[src/rtl/datapath_control_unit.sv]
// Multi-cycle control unit for the register/ALU/RAM datapath.
// Fetches a 32-bit instruction at the word-indexed pc and decodes it.
// Each instruction becomes a datapath control word valid for one EXEC cycle,
// or two cycles for LOAD. ALU status is latched for later conditional branches.
module datapath_control_unit (
  input  logic        clock,
  input  logic        reset,
  input  logic [31:0] instr,
  input  logic [3:0]  status,
  output logic [63:0] pc,
  output logic [4:0]  DA,
  output logic [4:0]  SA,
  output logic [4:0]  SB,
  output logic [63:0] K,
  output logic        BS,
  output logic [4:0]  FS,
  output logic        regW,
  output logic        ramW,
  output logic        selEN,
  output logic        halted
);

  localparam logic [4:0] FS_ADD = 5'b01000;

  localparam logic [3:0] OP_RTYPE = 4'h1;
  localparam logic [3:0] OP_ITYPE = 4'h2;
  localparam logic [3:0] OP_LOAD  = 4'h3;
  localparam logic [3:0] OP_STORE = 4'h4;
  localparam logic [3:0] OP_B     = 4'h5;
  localparam logic [3:0] OP_CBZ   = 4'h6;
  localparam logic [3:0] OP_BCOND = 4'h7;
  localparam logic [3:0] OP_HALT  = 4'hF;

  typedef enum logic [1:0] {
    S_FETCH = 2'd0,
    S_EXEC  = 2'd1,
    S_MEM   = 2'd2,
    S_HALT  = 2'd3
  } state_e;

  state_e      state_q, state_d;
  logic [63:0] pc_q, pc_d;
  logic [31:0] ir_q, ir_d;
  logic [3:0]  flags_q, flags_d;

  logic [3:0]  op;
  logic [4:0]  rd, rn, rm;
  logic [63:0] simm;
  logic [3:0]  cond;
  logic        bcond_taken;
  logic        unused_carry;

  assign op   = ir_q[31:28];
  assign rd   = ir_q[27:23];
  assign rn   = ir_q[22:18];
  assign rm   = ir_q[17:13];
  assign simm = {{51{ir_q[12]}}, ir_q[12:0]};
  assign cond = ir_q[26:23];
  assign pc   = pc_q;

  // The carry flag is latched with the others, but no branch condition tests it.
  assign unused_carry = flags_q[2];

  // Evaluate the branch condition against the flags latched from the last R/I op.
  always_comb begin
    bcond_taken = 1'b0;
    case (cond)
      4'd0:    bcond_taken = flags_q[0];
      4'd1:    bcond_taken = ~flags_q[0];
      4'd2:    bcond_taken = flags_q[1] ^ flags_q[3];
      4'd3:    bcond_taken = ~(flags_q[1] ^ flags_q[3]);
      default: bcond_taken = 1'b0;
    endcase
  end

  // State, pc, instruction and flag registers; reset aborts any in-flight instruction.
  always_ff @(posedge clock or posedge reset) begin
    if (reset) begin
      state_q <= S_FETCH;
      pc_q    <= '0;
      ir_q    <= '0;
      flags_q <= '0;
    end else begin
      state_q <= state_d;
      pc_q    <= pc_d;
      ir_q    <= ir_d;
      flags_q <= flags_d;
    end
  end

  // Next-state logic, including the pc, IR and flag updates.
  always_comb begin
    state_d = state_q;
    pc_d    = pc_q;
    ir_d    = ir_q;
    flags_d = flags_q;
    case (state_q)
      S_FETCH: begin
        ir_d    = instr;
        state_d = S_EXEC;
      end
      S_EXEC: begin
        state_d = S_FETCH;
        pc_d    = pc_q + 64'd1;
        case (op)
          OP_RTYPE, OP_ITYPE: flags_d = status;
          OP_LOAD: begin
            state_d = S_MEM;
            pc_d    = pc_q;
          end
          OP_B:     pc_d = pc_q + simm;
          OP_CBZ:   if (status[0]) pc_d = pc_q + simm;
          OP_BCOND: if (bcond_taken) pc_d = pc_q + simm;
          OP_HALT: begin
            state_d = S_HALT;
            pc_d    = pc_q;
          end
          default: ;
        endcase
      end
      S_MEM: begin
        state_d = S_FETCH;
        pc_d    = pc_q + 64'd1;
      end
      default: ;
    endcase
  end

  // Control word, decoded combinationally from the current state and IR.
  always_comb begin
    DA     = '0;
    SA     = '0;
    SB     = '0;
    K      = '0;
    BS     = 1'b0;
    FS     = '0;
    regW   = 1'b0;
    ramW   = 1'b0;
    selEN  = 1'b0;
    halted = (state_q == S_HALT);
    case (state_q)
      S_EXEC: begin
        case (op)
          OP_RTYPE: begin
            DA    = rd;
            SA    = rn;
            SB    = rm;
            FS    = ir_q[4:0];
            selEN = 1'b1;
            regW  = 1'b1;
          end
          OP_ITYPE: begin
            DA    = rd;
            SA    = rn;
            FS    = ir_q[17:13];
            K     = simm;
            BS    = 1'b1;
            selEN = 1'b1;
            regW  = 1'b1;
          end
          OP_LOAD: begin
            DA = rd;
            SA = rn;
            FS = FS_ADD;
            K  = simm;
            BS = 1'b1;
          end
          OP_STORE: begin
            SA   = rn;
            SB   = rd;
            FS   = FS_ADD;
            K    = simm;
            BS   = 1'b1;
            ramW = 1'b1;
          end
          OP_CBZ: begin
            SA = rd;
            FS = FS_ADD;
            BS = 1'b1;
          end
          default: ;
        endcase
      end
      // The address is held from EXEC so that the registered RAM data can be written back.
      S_MEM: begin
        DA   = rd;
        SA   = rn;
        FS   = FS_ADD;
        K    = simm;
        BS   = 1'b1;
        regW = 1'b1;
      end
      default: ;
    endcase
  end

endmodule

[config.mk]
export PLATFORM = asap7
export DESIGN_NAME = datapath_control_unit
export DESIGN_NICKNAME = d
export VERILOG_FILES = /design/src/rtl/datapath_control_unit.sv
export SDC_FILE = /design/constraint.sdc
export NUM_CORES = 1
export LEC_CHECK = 0
export ABC_AREA = 1
export BUFFER_PORTS_ARGS = -buffer_cell BUFx2_ASAP7_75t_R
export CAP_MARGIN = 20
export CORE_MARGIN = 1.5
export CORE_UTILIZATION = 55
export CORNER = TC
export DETAILED_ROUTE_END_ITERATION = 12
export PLACE_DENSITY = 0.8
export SYNTH_ARGS = -nofsm -noshare
export SYNTH_HDL_FRONTEND = slang
export SYNTH_SLANG_ARGS = --single-unit
export TNS_END_PERCENT = 1
[constraint.sdc]
# times in ps, capacitances in fF
create_clock -name clock -period 340 [get_ports clock]
set_input_delay 17 -clock clock [delete_from_list [all_inputs] [get_ports clock]]
set_output_delay 17 -clock clock [all_outputs]
set_load 2 [all_outputs]
=== Word-level counts from Yosys, hierarchy flattened ===
Index checks and enable logic that the tools add are counted.
Widths: inputs -> output; s select.

* Equality and inequality tests: 15
* Bitwise gates (word level): 3
* Mux-type cells: 24
* Add/sub/neg operators: 2
* Reduce and logical (&&, ||, !) cells: 13

{| class="wikitable"
|+ Operator list
! operator !! number
|-
| $pmux 64 s2 || 2
|-
| $pmux 64 s4 || 1
|-
| $mux 64 || 3
|-
| $add 64x1->64 const B || 1
|-
| $add 64x64->64 || 1
|-
| $pmux 5 s2 || 5
|-
| $eq 4x2->1 const B || 4
|-
| $eq 4x3->1 const B || 4
|-
| $pmux 5 s3 || 1
|-
| $mux 5 || 2
|-
| $reduce_or 3->1 || 3
|-
| $eq 4x1->1 const B || 2
|-
| $reduce_or 4->1 || 2
|-
| $pmux 2 s3 || 1
|-
| $mux 1 || 5
|-
| $eq 2x2->1 const B || 2
|-
| $eq 4x4->1 const B || 1
|-
| $logic_not 4->1 || 1
|-
| $pmux 1 s2 || 2
|-
| $pmux 1 s4 || 1
|-
| $pmux 2 s2 || 1
|-
| $reduce_and 2->1 || 2
|-
| $reduce_or 2->1 || 2
|-
| $reduce_bool 3->1 || 1
|-
| 6 further kinds || 7
|}

* Logic and storage cells: 61
* Register bits: 102
* Input port bits: 38
* Output and inout bits: 153

=== Longest topological paths before layout ===
Gate-level depths: netlist of the first run.

* Depth in word-level cells: 6
* Gate-level depth with buffers: 16
* Depth with buffers taken out: 14

=== Least setup slack after synthesis of the first run ===
No wires, ideal clock.

* Path kind: flip-flop to flip-flop
* Start: reg ir_q[31]
* End: reg pc_q[19] (netlist: pc[19])
* Clock period less this slack: 375.5 ps
* Data arrival time: 350.6 ps
* Buffers on the path: 2
* Slack: -35.5 ps
* Cell stages (with the launch flop): 13
* Cell sequence: DFFASRHQNx1 > INVx1 > NOR2x1 > AND3x1 > AO32x1 > AOI21x1 > BUFx5 > INVx3 > NAND2x1 > BUFx3 > AND3x1 > NOR2x1 > AOI21x1

* Word-level cells in the longest chain between the ends: 4
* Elaborated cells between the ends (all ways): 10
* Those cells by class: 6 x eq/ne; 2 x mux; 2 x reduce/logical

{| class="wikitable"
|+ RTL lines
! item !! line !! text
|-
| from (decl) || 43 || <nowiki>logic [31:0] ir_q, ir_d;</nowiki>
|-
| from (signal assigned) || 86 || <nowiki>ir_q <= ir_d;</nowiki>
|-
| $eq 4x4->1 or $eq 4x2->1 (tied branches) || 105 || <nowiki>case (op)</nowiki>
|-
| $reduce_or 2->1 (no source line) || - ||
|-
| $pmux 64 s4 or $ne 2x2->1 (tied branches) || - ||
|-
| $pmux 64 s2 or $reduce_and 2->1 (tied branches) || - ||
|-
| to (signal assigned) || 85 || <nowiki>pc_q <= pc_d;</nowiki>
|-
| to (decl) || 42 || <nowiki>logic [63:0] pc_q, pc_d;</nowiki>
|}

Several ways; a longest one is shown, not always the timed one.
A chain may end at the register's enable or synchronous reset.

=== Final worst setup path of the first run ===
* Start: reg pc_q[0] (netlist: pc[0])
* End: reg pc_q[52] (netlist: pc[52])

* Word-level cells in the longest chain between the ends: 4
* Elaborated cells between the ends (all ways): 6
* Those cells by class: 2 x add/sub; 4 x mux

{| class="wikitable"
|+ RTL lines
! item !! line !! text
|-
| $add 64x1->64 or $add 64x64->64 (tied branches) || - ||
|-
| $mux 64 (on tied branches) || 112, 113 ||
|-
| $pmux 64 s4 || 105 ||
|-
| $pmux 64 s2 (*) || 97 || <nowiki>case (state_q)</nowiki>
|}

Every way passes the cells marked *; elsewhere a longest branch is shown, timed or not.

==> metrics.md, run 1 <==
| Metric | Value |
|---|---|
| Diodes inserted | 0 |
| Post-Syn Area | 219 um^2 |
| CP endpoint kind | flip-flop |
| Layout Nets | 2,777 |
| Crit Path Class | reg2reg |
| Die X | 23.0 um |
| Largest net degree at the start of global routing | 71 |
| Post-synth top area cell | DFFASRHQNx1 |
| Slowest-stage cell, CP | DFFASRHQNx1 |
| Yosys warning total | 1 |
| Fin area | 292 um^2 |
| DR WL M3 | 3710 um |
| Share of layout cells above drive strength 1 | 0.460 |
| Worst hold path type | in2reg |
| Port bufs | 189 |
| Syn_area_per_cell | 0.110 um^2 |
| Drt pass-1 iters | 4 |
| Required @ worst endpoint | 397 ps |
| Drt wl/cell | 2.44 um |
| Final design utilization | 0.743 |
| Post-synth top area share | 0.175 |
| Least-Margin Pin Slew | 171 ps |
| Clock insertion delay at the later pin of the skew report | 80 ps |
| Slew margin rel. | 0.467 |
| Ranking of synthesized cells by area | DFFASRHQNx1 (17%), NOR2x1 (10%), AOI21x1 (10%) |
| Routed vias/inst | 7.27 |
| Worst-path cell chain | NOR2x1 > FAx1 > INVx1 > NAND2x1 > AOI21x1 > NAND2x1 > AOI21x1 > BUFx3 > NAND2x1 > AOI21x1 > NOR2x1 > AOI21x1 > AOI21x1 > OAI21x1 |
| Global route overflow | 0 |
| Placement Setup Slack | -68.2 ps |
| Synth unique cells | 39 |
| DRT M2 WL | 2030 um |
| Critical Path AT | 463 ps |
| CTS Buffer Depth | 2 |
| Global-route wire length before repair | 10,600 um |
| Max cap viols | 0 |
| Buf+Inv Stages, Crit Path | 2 |
| Placed standard-cell area | 271 um^2 |
| Die Span Y | 23.0 um |
| Clk slew on worst S/H paths | 39 ps |
| Final Cycle Share | 1.19 |
| Peak supply drop | 0.00927 V |
| PwrDens | 22,000 nW/um^2 |
| Final setup margin | -65.6 ps |
| Antenna viol nets, final | 0 |
| HPWL Detailed | 5360 um |
| CTS tree | done |
| Total GRT Usage | 0.158 |
| Area added between synthesis and finish | 33.3% |
| H-tree depth | 3 |
| Clock root cell | BUFx4 |
| Final Max Slew Viols | 0 |
| Cell mode on critical path | AOI21x1 |
| Initial DRC count | 300 |
| Seq cells post-synth | 101 |
| Initial core utilization | 0.558 |
| Vias in the first global route | 19,600 |
| Critical Path Source Type | flip-flop |
| Unrepaired setup endpoints after global routing | true |
| CTS sink count | 101 |
| Hold Vio Cnt, Final | 0 |
| Outcome | complete, but fails checks |
| CTS buffer count | 9 |
| Top Family by Delay on Critical Path | compound AO/OA/AOI/OAI gates |
| Total core area | 393 um^2 |
| Commonest non-fill, non-tap cell in the layout | BUFx3 |
| Vias | 21,000 |
| Failing checks | setup timing |
| Post-synthesis cell count | 1,986 |
| Commonest cells after routing, fill and taps aside | BUFx3 (407), BUFx2 (315), INVx1 (267) |
| CP max FO | 4 |
| DR DRC count | 0 |
| Sequential Area | 38.3 um^2 |
| Post-layout minimum cycle time | 406 ps |
| Setup violators final | 142 |
| Die area | 527 um^2 |
| Filler cells | 1,602 |
| Area occupied by multi-input gates | 161 um^2 |
| RePlAce Congestion | 0.666 |
| P_leak | 285 nW |
| I/O pins | 191 |
| M4 wire length | 1060 um |
| CP max stage delay | 83 ps |
| Drt total wl | 7040 um |
| Sequential area share after synthesis | 0.175 |
| Layout Skew | 8.42 ps |
| Row Count | 73 |
| Highest metal used | M6 |
| Max frequency | 2470 MHz |
logic make-up after synthesis:
logic type / Yosys count / synth area share
compound gates: 587 / 0.297
xor+xnor: 143 / 0.105
fa+ha+maj: 4 / 0.00273
buf+inv: 437 / 0.112
flops: 101 / 0.175
other cells: 1 / 0.000200
simple gates: 713 / 0.308
report_power, final:
| part | internal, mW | total [mW] | leakage (nW) | switching (mW) |
|---|---|---|---|---|
| clock | 0.0678 | 0.234 | 2.45 | 0.166 |
| sequential | 0.487 | 0.635 | 17.0 | 0.148 |
| combinational | 2.50 | 5.54 | 265 | 3.05 |
| total | 3.05 | 6.41 | 285 | 3.36 |
synthesized netlist by cell type, drive strengths merged:
library cell  number
INV              299
NOR2             274
NAND2            232
AOI21            189
OAI21            176
BUF              138
XOR2             109
DFFASRHQN        101
AO21              95
OA21              89
AND2              81
AND3              46
XNOR2             34
NOR3              20
NAND3             17
AO32              16
AOI22             15
OR2               14
OR3               11
AND4               8
OR4                8
OAI22              7
MAJ                3
AND5               2
FA                 1
TIEHI              1
registers in the layout, summed over array words and instances, names as in the netlist:
signal	count
pc	64
ir_q	32
flags_q	3
state_q	2
final cells by class:
| class | count | share of cell area |
|---|---|---|
| clock buffers | 9 | 0.00315 |
| clock inverters | 7 | 0.00515 |
| inverters | 299 | 0.0468 |
| multi-input cells | 1447 | 0.552 |
| flip-flops and latches | 101 | 0.131 |
| well taps | 146 | 0.0146 |
| tie cells | 101 | 0.0151 |
| repair buffers | 779 | 0.233 |
worst paths after layout:
check	startpoint	endpoint	slack, ps	cells past startpoint
worst min register to register	pc[7]	pc[7]	75	2
worst min-delay path	instr[10]	ir_q[10]	4	5
worst max-delay path	pc[0]	pc[52]	-66	14
worst max register to register	pc[0]	pc[52]	-66	14
max in group asynchronous	reset	pc[58]	254	6
min in group asynchronous	reset	flags_q[1]	12	6
tightest hold or removal path: stages:
cell    delay [ps]
BUFx2           15
BUFx2           17
BUFx2           17
AO21x1          19
BUFx2           17
per-layer routing:
layer  track usage  vias to the layer above
M1               -                     7690
M7               0                        -
M2           0.319                    11100
M5          0.0324                        2
M6               0                        0
M4          0.0559                      260
M3           0.355                     1919
timing repair:
item,CTS,global route
resized for setup,117,19
setup buffers,22,1
pin swaps,109,29
setup endpoints to repair,151,151
cloned,3,0
hold endpoints to repair,66,7
hold buffers,129,7
metrics by stage:
step	total power [mW]	TNS (ps)	std cells	hold slack, ps
floorplan	4.22	-2075	2086	24.9
global placement	5.58	-2287	2711	41.6
detailed placement	5.65	-2677	2711	41.8
CTS	6.26	-4933	2881	0.114
global route	6.59	-7273	2889	0.655
finish	6.41	-6033	2889	4.41
Note: power is estimated with default switching activity, not from simulation.
==> inputs of run 2 (changes only) <==
--- a/config.mk
+++ b/config.mk
@@ -9,10 +9,11 @@
 export BUFFER_PORTS_ARGS = -buffer_cell BUFx2_ASAP7_75t_R
 export CAP_MARGIN = 20
 export CORE_MARGIN = 1.5
-export CORE_UTILIZATION = 55
+export CORE_UTILIZATION = 45
 export CORNER = TC
 export DETAILED_ROUTE_END_ITERATION = 12
-export PLACE_DENSITY = 0.8
+export PLACE_DENSITY = 0.66
+export RECOVER_POWER = 25
 export SYNTH_ARGS = -nofsm -noshare
 export SYNTH_HDL_FRONTEND = slang
 export SYNTH_SLANG_ARGS = --single-unit
==> constraint.sdc (replaced) <==
# times in ps, capacitances in fF
create_clock -name clock -period 445 [get_ports clock]
set_input_delay 22.25 -clock clock [delete_from_list [all_inputs] [get_ports clock]]
set_output_delay 22.25 -clock clock [all_outputs]
set_load 2 [all_outputs]
==> run 2 against run 1 <==
Against the previous run: the flow finishes with violations (capacitance limit, slew limit); global-route usage down 4.5 points; cell area down 17%; fmax down 6.4%; via count down 16%; critical path depth down 3; routed wire length down 15%; sequential share of layout area up 2.6 points; clock skew down 2.1 ps; utilization down 24 points; largest power group unchanged; highest routed layer is now M5.
==> metrics.md, run 2 (same netlist as run 1, synthesis figures left out) <==
| Metric | Value |
|---|---|
| Psw | 2.18 mW (was 3.36 mW) |
| Final Hold Slack | 9.00 ps (was 4.41 ps) |
| Critical Path AT | 477 ps (was 463 ps) |
| Total core area | 482 um^2 (was 393 um^2) |
| Clock network fraction of design power | 0.057 (was 0.037) |
| Critical Path Source Type | flip-flop (unchanged) |
| Port bufs | 189 (unchanged) |
| Combinational power share | 0.807 (was 0.864) |
| Die Span Y | 25.1 um (was 23.0 um) |
| RePlAce Congestion | 0.661 (was 0.666) |
| Max cap viols | 1 (was 0) |
| I/O pins | 191 (unchanged) |
| Setup violators final | 0 (was 142) |
| Initial core utilization | 0.455 (was 0.558) |
| Layout Nets | 2,301 (was 2,777) |
| Vias in the first global route | 15,900 (was 19,600) |
| Slowest-stage cell, CP | DFFASRHQNx1 (unchanged) |
| Row Count | 81 (was 73) |
| Commonest non-fill, non-tap cell in the layout | INVx1 (was BUFx3) |
| CTS sink count | 101 (unchanged) |
| Clk slew on worst S/H paths | 25 ps (was 39 ps) |
| Routed vias/inst | 7.29 (was 7.27) |
| Setup TNS Final | 0 ps (was -6033 ps) |
| Slew margin rel. | -0.681 (was 0.467) |
| Layout Skew | 6.35 ps (was 8.42 ps) |
| HPWL Detailed | 4920 um (was 5360 um) |
| Peak supply drop | 0.00762 V (was 0.00927 V) |
| CP max stage delay | 91 ps (was 83 ps) |
| Reg power frac | 0.136 (was 0.099) |
| Crit Path Class | reg2reg (unchanged) |
| Antenna viol nets, final | 0 (unchanged) |
| Fin area | 243 um^2 (was 292 um^2) |
| Drt pass-1 iters | 4 (unchanged) |
| CP max FO | 7 (was 4) |
| Area added between synthesis and finish | 11.1% (was 33.3%) |
| Final Max Slew Viols | 58 (was 0) |
| Post-layout minimum cycle time | 433 ps (was 406 ps) |
| Outcome | complete, but fails checks (unchanged) |
| Total GRT Usage | 0.114 (was 0.158) |
| Drt wl/cell | 2.45 um (was 2.44 um) |
| DR DRC count | 0 (unchanged) |
| Clock root cell | BUFx8 (was BUFx4) |
| CP endpoint kind | flip-flop (unchanged) |
| Global-route wire length before repair | 8910 um (was 10,600 um) |
| Required @ worst endpoint | 489 ps (was 397 ps) |
| Die area | 628 um^2 (was 527 um^2) |
| Vias | 17,700 (was 21,000) |
| Diodes inserted | 0 (unchanged) |
| CTS tree | done (unchanged) |
| Worst hold path type | in2reg (unchanged) |
| PwrDens | 15,800 nW/um^2 (was 22,000 nW/um^2) |
| Die X | 25.1 um (was 23.0 um) |
| Commonest cells after routing, fill and taps aside | INVx1 (288), BUFx2 (263), NOR2x1 (259) (was BUFx3 (407), BUFx2 (315), INVx1 (267)) |
| Max FFs per register | 64 (unchanged) |
| Drt total wl | 5950 um (was 7040 um) |
| Hold Vio Cnt, Final | 0 (unchanged) |
| Placed standard-cell area | 235 um^2 (was 271 um^2) |
| Internal Pwr Total | 1.66 mW (was 3.05 mW) |
| Final Cycle Share | 0.973 (was 1.19) |
| CTS buffer count | 9 (unchanged) |
| P_leak | 204 nW (was 285 nW) |
| Failing checks | capacitance limit, slew limit (was setup timing) |
| Global route overflow | 0 (unchanged) |
| Clock insertion delay at the later pin of the skew report | 65 ps (was 80 ps) |
| CTS Buffer Depth | 2 (unchanged) |
| Max frequency | 2310 MHz (was 2470 MHz) |
| Initial DRC count | 261 (was 300) |
| Largest net degree at the start of global routing | 58 (was 71) |
| Worst-path cell chain | NOR2x2 > NAND2x2 > NOR2x1 > NAND2x2 > NOR2x2 > NAND3x2 > NOR3x2 > XOR2x2 > AND2x2 > AOI21x1 > OAI21x1 (was NOR2x1 > FAx1 > INVx1 > NAND2x1 > AOI21x1 > NAND2x1 > AOI21x1 > BUFx3 > NAND2x1 > AOI21x1 > NOR2x1 > AOI21x1 > AOI21x1 > OAI21x1) |
| Share of layout cells above drive strength 1 | 0.304 (was 0.460) |
| Net Sw Frac | 0.568 (was 0.524) |
| Final design utilization | 0.505 (was 0.743) |
| Unrepaired setup endpoints after global routing | true (unchanged) |
| Total power | 3.85 mW (was 6.41 mW) |
| H-tree depth | 3 (unchanged) |
| Least-Margin Pin Slew | 538 ps (was 171 ps) |
==> run 2: final cells by class <==
cell class,instances,area (um^2)
Timing Repair Buffer,303,23.4
Fill cell,2638,239
Tap cell,162,4.72
Inverter,299,13.3
Tie cell,101,4.42
Multi-Input combinational cell,1447,156
Clock inverter,5,0.904
Clock buffer,11,1.95
Sequential cell,101,38.3
==> run 2: worst max-delay path: cells and delay by family, from the launching register on <==
| kind | cells | cell delay, ps |
|---|---|---|
| AO/OA/AOI/OAI | 2 | 24 |
| flip-flops | 1 | 91 |
| XOR/XNOR | 1 | 44 |
| AND/OR/NAND/NOR | 8 | 237 |
==> run 2: power by group through the flow <==
stage / registers (mW) / logic [mW] / clock network (mW)
floorplan: 0.454 / 2.75 / 0
global placement: 0.527 / 3.06 / 0
detailed placement: 0.530 / 3.08 / 0
CTS: 0.523 / 3.09 / 0.219
global route: 0.533 / 3.24 / 0.229
finish: 0.523 / 3.10 / 0.217
==> run 2: worst paths after layout <==
check | from | end | cells after the start | slack [ps]
max in group asynchronous | reset | pc[57] | 4 | 147
hold reg to reg | pc[27] | pc[27] | 1 | 69
hold / removal | instr[14] | ir_q[14] | 4 | 9
min in group asynchronous | reset | ir_q[22] | 3 | 104
setup reg to reg | pc[1] | pc[51] | 11 | 12
setup / recovery | pc[1] | pc[51] | 11 | 12
==> run 2: layer usage <==
| metal | vias to the layer above | GRT usage | wire [um] |
|---|---|---|---|
| M1 | 6739 | - | - |
| M2 | 9810 | 0.257 | 2170 |
| M3 | 1028 | 0.240 | 2980 |
| M4 | 121 | 0.0386 | 662 |
| M5 | 0 | 0.0162 | 128 |
| M6 | 0 | 0 | 0 |
| M7 | - | 0 | 0 |
==> run 2: what timing repair did <==
item	in CTS	in global routing
endpoints found under the setup margin	52	61
pin swaps	0	1
resized for setup	1	2
setup buffers	0	1
hold endpoints to repair	56	0
hold buffers	71	0
==> run 2: per-stage QoR <==
step / cells / setup slack (ps)
after floorplan: 2086 / 69.5
after global placement: 2341 / 22.9
after detailed placement: 2341 / 18.6
after CTS: 2428 / 12.1
after global routing: 2429 / -7.16
final: 2429 / 11.9
